## config.mk

```make
export PLATFORM = ihp-sg13g2
export DESIGN_NAME = mult_share_ctrl_flat
export DESIGN_NICKNAME = d
export VERILOG_FILES = /design/src/rtl/mult_share_ctrl_if.sv /design/src/rtl/mult_share_ctrl.sv /design/src/flat_wrapper.sv
export SDC_FILE = /design/constraint.sdc
export NUM_CORES = 1
export LEC_CHECK = 0
export BUFFER_PORTS_ARGS = -buffer_cell sg13g2_buf_1
export CAP_MARGIN = 20
export CORE_ASPECT_RATIO = 1.75
export CORE_MARGIN = 18
export CORE_UTILIZATION = 35
export DETAILED_ROUTE_END_ITERATION = 8
export GPL_TIMING_DRIVEN = 1
export RECOVER_POWER = 100
export SLEW_MARGIN = 20
export SYNTH_ARGS = -nofsm -noshare
export SYNTH_HDL_FRONTEND = slang
export SYNTH_SLANG_ARGS = --single-unit
```

## constraint.sdc

```tcl
create_clock -name clk -period 2.95 [get_ports clk]
set_input_delay 0.1475 -clock clk [delete_from_list [all_inputs] [get_ports clk]]
set_output_delay 0.1475 -clock clk [all_outputs]
set_load 0.02 [all_outputs]
```

## src/rtl/mult_share_ctrl_if.sv

```systemverilog
// Handshake bundle for the shared-multiplier controller: two request ports,
// one result port and the busy flag.
// The master side is the requesters and the result consumer.
// The slave side is the controller.
interface mult_share_ctrl_if #(parameter int WIDTH = 8);
  logic             req0_valid;
  logic [WIDTH-1:0] req0_a;
  logic [WIDTH-1:0] req0_b;
  logic             req0_ready;
  logic             req1_valid;
  logic [WIDTH-1:0] req1_a;
  logic [WIDTH-1:0] req1_b;
  logic             req1_ready;
  logic               res_valid;
  logic [2*WIDTH-1:0] res_data;
  logic               res_id;
  logic               res_ready;
  logic               busy;

  modport master (
    output req0_valid, req0_a, req0_b, req1_valid, req1_a, req1_b, res_ready,
    input  req0_ready, req1_ready, res_valid, res_data, res_id, busy
  );

  modport slave (
    input  req0_valid, req0_a, req0_b, req1_valid, req1_a, req1_b, res_ready,
    output req0_ready, req1_ready, res_valid, res_data, res_id, busy
  );
endinterface

```

## src/rtl/mult_share_ctrl.sv

```systemverilog
// Round-robin controller sharing one unsigned WIDTH x WIDTH multiplier
// between two requesters.
// Define MULT_SHARE_PIPE_EN to add a second product stage (CALC2) for timing.
// With it, latency is 3 and accept spacing is 4; without it, latency is 2 and
// spacing is 3.
module mult_share_ctrl #(
  parameter int WIDTH = 8
) (
  input logic           clk,
  input logic           rst_n,
  mult_share_ctrl_if.slave bus
);

  localparam logic [1:0] IDLE  = 2'd0;
  localparam logic [1:0] CALC  = 2'd1;
  localparam logic [1:0] DONE  = 2'd3;
`ifdef MULT_SHARE_PIPE_EN
  localparam logic [1:0] CALC2 = 2'd2;
`endif

  logic [1:0]         state;
  logic               last_id;
  logic [WIDTH-1:0]   op_a;
  logic [WIDTH-1:0]   op_b;
  logic               op_id;
  logic [2*WIDTH-1:0] prod;
  logic               prod_id;
  logic [2*WIDTH-1:0] a_ext;
  logic [2*WIDTH-1:0] b_ext;
`ifdef MULT_SHARE_PIPE_EN
  logic [2*WIDTH-1:0] prod_raw;
`endif

  logic             gnt_vld;
  logic             gnt_id;
  logic [WIDTH-1:0] gnt_a;
  logic [WIDTH-1:0] gnt_b;

  // Zero-extend the operands so the product keeps all 2*WIDTH bits.
  assign a_ext = {{WIDTH{1'b0}}, op_a};
  assign b_ext = {{WIDTH{1'b0}}, op_b};

  // Arbitrate: a lone requester wins; on a tie, the one not served last wins.
  always_comb begin
    gnt_vld = 1'b0;
    gnt_id  = 1'b0;
    if (bus.req0_valid && bus.req1_valid) begin
      gnt_vld = 1'b1;
      gnt_id  = ~last_id;
    end else if (bus.req0_valid) begin
      gnt_vld = 1'b1;
      gnt_id  = 1'b0;
    end else if (bus.req1_valid) begin
      gnt_vld = 1'b1;
      gnt_id  = 1'b1;
    end
    gnt_a = gnt_id ? bus.req1_a : bus.req0_a;
    gnt_b = gnt_id ? bus.req1_b : bus.req0_b;
  end

  // READY is offered only in IDLE, and only to the granted requester.
  assign bus.req0_ready = (state == IDLE) && gnt_vld && !gnt_id;
  assign bus.req1_ready = (state == IDLE) && gnt_vld &&  gnt_id;
  assign bus.res_valid  = (state == DONE);
  assign bus.res_data   = prod;
  assign bus.res_id     = prod_id;
  assign bus.busy       = (state != IDLE);

  // Main FSM: accept, multiply, then hold the result until the consumer takes it.
  // A grant in IDLE always means an accept, because READY follows the grant.
  // The product and its ID are not cleared after the handshake, so RES_DATA
  // keeps the last result until the next multiply completes.
  always_ff @(posedge clk or negedge rst_n) begin
    if (!rst_n) begin
      state    <= IDLE;
      last_id  <= 1'b1;
      op_a     <= '0;
      op_b     <= '0;
      op_id    <= 1'b0;
      prod     <= '0;
      prod_id  <= 1'b0;
`ifdef MULT_SHARE_PIPE_EN
      prod_raw <= '0;
`endif
    end else begin
      case (state)
        IDLE: begin
          if (gnt_vld) begin
            op_a    <= gnt_a;
            op_b    <= gnt_b;
            op_id   <= gnt_id;
            last_id <= gnt_id;
            state   <= CALC;
          end
        end
        CALC: begin
`ifdef MULT_SHARE_PIPE_EN
          prod_raw <= a_ext * b_ext;
          state    <= CALC2;
`else
          prod     <= a_ext * b_ext;
          prod_id  <= op_id;
          state    <= DONE;
`endif
        end
`ifdef MULT_SHARE_PIPE_EN
        CALC2: begin
          prod    <= prod_raw;
          prod_id <= op_id;
          state   <= DONE;
        end
`endif
        DONE: begin
          if (bus.res_ready) state <= IDLE;
        end
        default: state <= IDLE;
      endcase
    end
  end

endmodule
```

## src/flat_wrapper.sv

```systemverilog
// flat-port wrapper written by rule: the top's interface ports become plain ports
module mult_share_ctrl_flat 
#(
  parameter int WIDTH = 8
)
  (clk, rst_n, bus_req0_valid, bus_req0_a, bus_req0_b, bus_req1_valid, bus_req1_a, bus_req1_b, bus_res_ready, bus_req0_ready, bus_req1_ready, bus_res_valid, bus_res_data, bus_res_id, bus_busy);
  mult_share_ctrl_if #(.WIDTH(WIDTH)) bus_i ();
  input logic clk;
  input logic rst_n;
  input wire logic [$bits(bus_i.req0_valid)-1:0] bus_req0_valid;
  input wire logic [$bits(bus_i.req0_a)-1:0] bus_req0_a;
  input wire logic [$bits(bus_i.req0_b)-1:0] bus_req0_b;
  input wire logic [$bits(bus_i.req1_valid)-1:0] bus_req1_valid;
  input wire logic [$bits(bus_i.req1_a)-1:0] bus_req1_a;
  input wire logic [$bits(bus_i.req1_b)-1:0] bus_req1_b;
  input wire logic [$bits(bus_i.res_ready)-1:0] bus_res_ready;
  output wire logic [$bits(bus_i.req0_ready)-1:0] bus_req0_ready;
  output wire logic [$bits(bus_i.req1_ready)-1:0] bus_req1_ready;
  output wire logic [$bits(bus_i.res_valid)-1:0] bus_res_valid;
  output wire logic [$bits(bus_i.res_data)-1:0] bus_res_data;
  output wire logic [$bits(bus_i.res_id)-1:0] bus_res_id;
  output wire logic [$bits(bus_i.busy)-1:0] bus_busy;
  assign bus_i.req0_valid = bus_req0_valid;
  assign bus_i.req0_a = bus_req0_a;
  assign bus_i.req0_b = bus_req0_b;
  assign bus_i.req1_valid = bus_req1_valid;
  assign bus_i.req1_a = bus_req1_a;
  assign bus_i.req1_b = bus_req1_b;
  assign bus_i.res_ready = bus_res_ready;
  assign bus_req0_ready = bus_i.req0_ready;
  assign bus_req1_ready = bus_i.req1_ready;
  assign bus_res_valid = bus_i.res_valid;
  assign bus_res_data = bus_i.res_data;
  assign bus_res_id = bus_i.res_id;
  assign bus_busy = bus_i.busy;
  mult_share_ctrl #(.WIDTH(WIDTH)) u_core (.clk(clk), .rst_n(rst_n), .bus(bus_i));
endmodule
```

### Yosys cells after proc, flatten, opt, wreduce, memory -nomap -nowiden

Index checks and enable logic that the tools add are counted.

* latch bits: 0
* bits in writable memories: 0
* output and inout bits: 21
* memories: 0
* register bits after elaboration: 37
* logic and storage cells: 32
* input bits: 37
* ROM bits: 0

* equal/unequal tests: 4
* bitwise logic cells: 1
* shift-type cells: 0
* add/subtract/negate cells: 0
* div/mod/pow operators: 0
* mux-type cells: 10
* reduce and logical (&&, ||, !) cells: 9
* multiply operators: 1
* order comparisons: 0

Operator list (number)
* 8-bit by 8-bit multiplier with 16-bit output: 1
* 8-bit 2-to-1 mux: 2
* 2-bit one-hot mux with 3 select lines: 1
* 1-bit 2-to-1 mux: 5
* 1-bit logical AND: 4
* 2-bit 2-to-1 mux: 2
* 2-bit AND reduction: 2
* 2-bit by 1-bit == test with 1-bit output (second input constant): 1
* 2-bit == test (second input constant): 1
* 2-bit logical NOT: 1
* 2-bit by 1-bit inequality test with 1-bit output (second input constant): 1
* 2-bit inequality test (second input constant): 1
* 2-bit nonzero test: 1
* 1-bit logical NOT: 1
* 1-bit inverter: 1

### Longest topological paths before layout

* depth after elaboration: 5
* depth in mapped cells: 17
* gate-level depth less buffers: 13

### Worst setup path before layout

OpenSTA, ideal clock, no wires.

* path type: reg2reg
* from: reg u_core.op_a[1]
* to: reg u_core.prod[12] (netlist: u_core.bus.res_data[12])
* slack: 0.804 ns
* clock period less this slack: 2.146 ns
* setup time: 0.138 ns
* required time: 2.812 ns
* arrival time: 2.008 ns
* cell stages (with the launch flop): 16
* buffers on the path: 3
* cell sequence: dfrbpq_1 > buf_8 > buf_4 > nand2_1 > xnor2_1 > xnor2_1 > a21oi_2 > nor4_2 > xor2_1 > nand3_1 > buf_4 > a21o_1 > a221oi_1 > o21ai_1 > and4_1 > a221oi_1

* cells in the longest elaborated chain, start to end: 1

Ends and longest elaborated chain
* start, declared: RTL line mult_share_ctrl.sv:23 `logic [WIDTH-1:0] op_a;`
* start signal, assigned: RTL line mult_share_ctrl.sv:89 `op_a <= gnt_a;`
* 8-bit by 8-bit multiplier with 16-bit output: RTL line mult_share_ctrl.sv:101 `prod <= a_ext * b_ext;`
* end signal, assigned: RTL line mult_share_ctrl.sv:101
* end, declared: RTL line mult_share_ctrl.sv:26 `logic [2*WIDTH-1:0] prod;`

Every way passes these cells.
A chain may end at the register's enable or synchronous reset.

### Final worst setup path

* from: reg u_core.op_b[6]
* to: reg u_core.prod[12] (netlist: u_core.bus.res_data[12])

* cells in the longest elaborated chain, start to end: 1

Ends and longest elaborated chain
* start, declared: RTL line mult_share_ctrl.sv:24 `logic [WIDTH-1:0] op_b;`
* start signal, assigned: RTL line mult_share_ctrl.sv:90 `op_b <= gnt_b;`
* 8-bit by 8-bit multiplier with 16-bit output: RTL line mult_share_ctrl.sv:101

Every way passes these cells.

==> results.json <==
{
  "die_w_um": 150.0,
  "grt_pass1_wl_um": 24740,
  "cts_buffer_depth": 2,
  "cts.sinks": 37,
  "ctsRootBufferMaster": "sg13g2_buf_8",
  "max_slew.worst_pin.slew_ns": 0.3611,
  "drc": 0,
  "synth_comb_area_leader": "simple AND/OR/NAND/NOR gates",
  "finalMaxSlewViolations": 0,
  "cp.required_ns": 2.99,
  "crit_path_start_kind": "flop",
  "starting_density_of_the_core": 0.3562,
  "number_of_violations_reported_at_the_end_of_detailed_routing_iteration_0": 227,
  "r2r_setup_slack_ns": 0.38,
  "final_layout_size_suffix_gt1_frac": 0.02072,
  "wl_metal3_um": 5798,
  "worst-path-max-fanout": 7,
  "post-route-min-period_ns": 2.573,
  "wl_metal4_um": 429,
  "synthXorXnorAreaFrac": 0.1567,
  "htreeDepth": 3,
  "fanout_violations": 0,
  "final_antenna_net_count": 0,
  "groute.usage.overall": 0.06031,
  "ys_seq_elements": 37,
  "routed_via_density": 6.007,
  "yosysSeqAreaShare": 0.2276,
  "core-area_um2": 22360,
  "number_of_post_cts_setup_repair_buffers": 0,
  "route.top_layer_used": "Metal4",
  "setup_slack_ns": 0.3766,
  "antenna_cells_inserted": 0,
  "synth_largest_area_cell": "sg13g2_dfrbpq_1",
  "post_cts_hold_buffer_count": 0,
  "cts_tree": "built",
  "synthCells": 650,
  "synth_compound_area_frac": 0.2131,
  "worst_slew_margin_rel": 0.8560,
  "detailedPlacementHpwl_um": 12900,
  "layout.core_utilization": 0.3779,
  "synth_area_per_cell_um2": 12.25,
  "initial_antenna_violation_count": 0,
  "placement.setup.worst_slack_ns": 0.3813,
  "numCtsBuffers": 9,
  "routed_wire_length_per_instance_um": 20.96,
  "detail_route.wirelength_um": 15170,
  "worst_endpoint_data_arrival_time_ns": 2.61,
  "placement.io_buffers": 57,
  "ys.warnings.count": 1,
  "status": "finished clean",
  "cts.repair.resized": 0,
  "number_of_primary_i_o_pins": 58,
  "setup_total_negative_slack_ns": 0,
  "netlist_area_um2": 7965,
  "synth_flop_cell": "sg13g2_dfrbpq_1",
  "first_global_vias": 4196,
  "worst_setup_hold_path_clk_slew_ns": 0.03,
  "grt_setup_unrepaired": "no",
  "post-route-period-util": 0.8723,
  "drv.max_cap_violation_count": 0,
  "fin_skew_ns": 0.006339,
  "fin_worst_hold_slack_ns": 0.1355,
  "final_net_count": 760,
  "finalSetupViolations": 0,
  "area_fraction_of_the_dominant_cell_type_after_synthesis": 0.2276,
  "floorplan.die_area_um2": 35340,
  "fp.dieH_um": 235.6,
  "worstSkewPairLatency_ns": 0.18,
  "hold_viol": 0,
  "num_tap_cells": 0,
  "drt-metal2-wl_um": 8944,
  "vias": 4349,
  "syn_to_final_growth_pct": 6.082,
  "gr-total-overflow": 0,
  "synth_top_cells_by_area": "sg13g2_dfrbpq_1, sg13g2_nand2_1, sg13g2_xnor2_1, sg13g2_o21ai_1, sg13g2_a22oi_1",
  "netlist-cell-type-count": 31,
  "yosys-mux-area-fraction": 0.01823,
  "hold_class": "input port to flop",
  "syn-num-nets": 687,
  "timing.fmax_mhz": 388.6,
  "critical_path.endpoint_type": "flop",
  "timing.setup.critical_path_class": "flop to flop",
  "final_common_cell": "sg13g2_nand2_1",
  "synthSimpleGateAreaFrac": 0.3046,
  "fp-row-count": 52,
  "grt_max_degree": 9,
  "layout.cells.most_common_list": "sg13g2_nand2_1, sg13g2_buf_1, sg13g2_o21ai_1",
  "weighted_congestion_at_the_end_of_routability_driven_global_placement": 0.5260,
  "drtPass1Iterations": 4
}
## state kept, by name, summed over array words and instances, names as in the netlist
name                 flops
u_core.bus.res_data     16
u_core.op_id             1
u_core.last_id           1
u_core.bus.res_id        1
u_core.op_b              8
u_core.op_a              8
u_core.state             2
## cells in the mapped netlist (12+ instances only)
cell	instances
sg13g2_nand2_1	133
sg13g2_o21ai_1	64
sg13g2_xnor2_1	63
sg13g2_dfrbpq_1	37
sg13g2_a21oi_1	36
sg13g2_nor2_1	36
sg13g2_a22oi_1	33
sg13g2_buf_1	23
sg13g2_xor2_1	23
sg13g2_a21o_1	18
sg13g2_inv_1	18
sg13g2_and2_1	17
sg13g2_nand2b_1	17
sg13g2_or2_1	17
sg13g2_nand3_1	13
sg13g2_a221oi_1	12
sg13g2_nand4_1	12
## cells by family (layout without fill, tap and decap cells)
kind of cell	count (synthesis)	count (layout)
AND/OR/NAND/NOR	289	289
multiplexers	8	8
XOR/XNOR	86	86
flip-flops	37	37
AO/OA/AOI/OAI	165	165
buffers and inverters	65	139
## final timing paths
check	to	from	depth (start not counted)
setup / recovery	u_core.bus.res_data[12]$_DFFE_PN0P_	u_core.op_b[6]$_DFFE_PN0P_	13
hold / removal	u_core.state[1]$_DFFE_PN0P_	bus_res_ready	2
setup reg to reg	u_core.bus.res_data[12]$_DFFE_PN0P_	u_core.op_b[6]$_DFFE_PN0P_	13
hold reg to reg	u_core.bus.res_data[9]$_DFFE_PN0P_	u_core.bus.res_data[9]$_DFFE_PN0P_	2
max in group asynchronous	u_core.bus.res_data[12]$_DFFE_PN0P_	rst_n	4
min in group asynchronous	u_core.op_b[0]$_DFFE_PN0P_	rst_n	1
## through the flow
| step | instances | cell area [um2] |
|---|---|---|
| 2_1_floorplan | 650 | 7965 |
| 3_3_place_gp | 712 | 8226 |
| 3_5_place_dp | 712 | 8226 |
| 4_1_cts | 724 | 8455 |
| 5_1_grt | 724 | 8450 |
| 6_report | 724 | 8450 |
## worst max-delay path: stages (launching register included)
cell	delay, ns
sg13g2_dfrbpq_1	0.24
sg13g2_buf_1	0.18
sg13g2_nand2_1	0.13
sg13g2_xnor2_1	0.21
sg13g2_xnor2_1	0.25
sg13g2_a21oi_1	0.13
sg13g2_nor4_2	0.15
sg13g2_xor2_1	0.17
sg13g2_nand3_1	0.21
sg13g2_a21o_1	0.19
sg13g2_a221oi_1	0.20
sg13g2_o21ai_1	0.17
sg13g2_and4_1	0.12
sg13g2_a221oi_1	0.07
## cell type report
| type | instances | area, um2 |
|---|---|---|
| Timing Repair Buffer | 109 | 798.3 |
| Fill cell | 1561 | 13910 |
| Inverter | 18 | 97.98 |
| Sequential cell | 37 | 1813 |
| Clock inverter | 3 | 16.33 |
| Multi-Input combinational cell | 548 | 5512 |
| Clock buffer | 9 | 212.3 |
## per-layer routing
metal / up-vias / global-route usage
Metal1: 2384 / -
Metal2: 1898 / 0.1681
Metal3: 67 / 0.08182
Metal4: 0 / 0
Metal5: - / 0
Power is left out: the tool's default activity adds up to more than one toggle a clock period on the data nets, which glitch-free logic cannot reach.
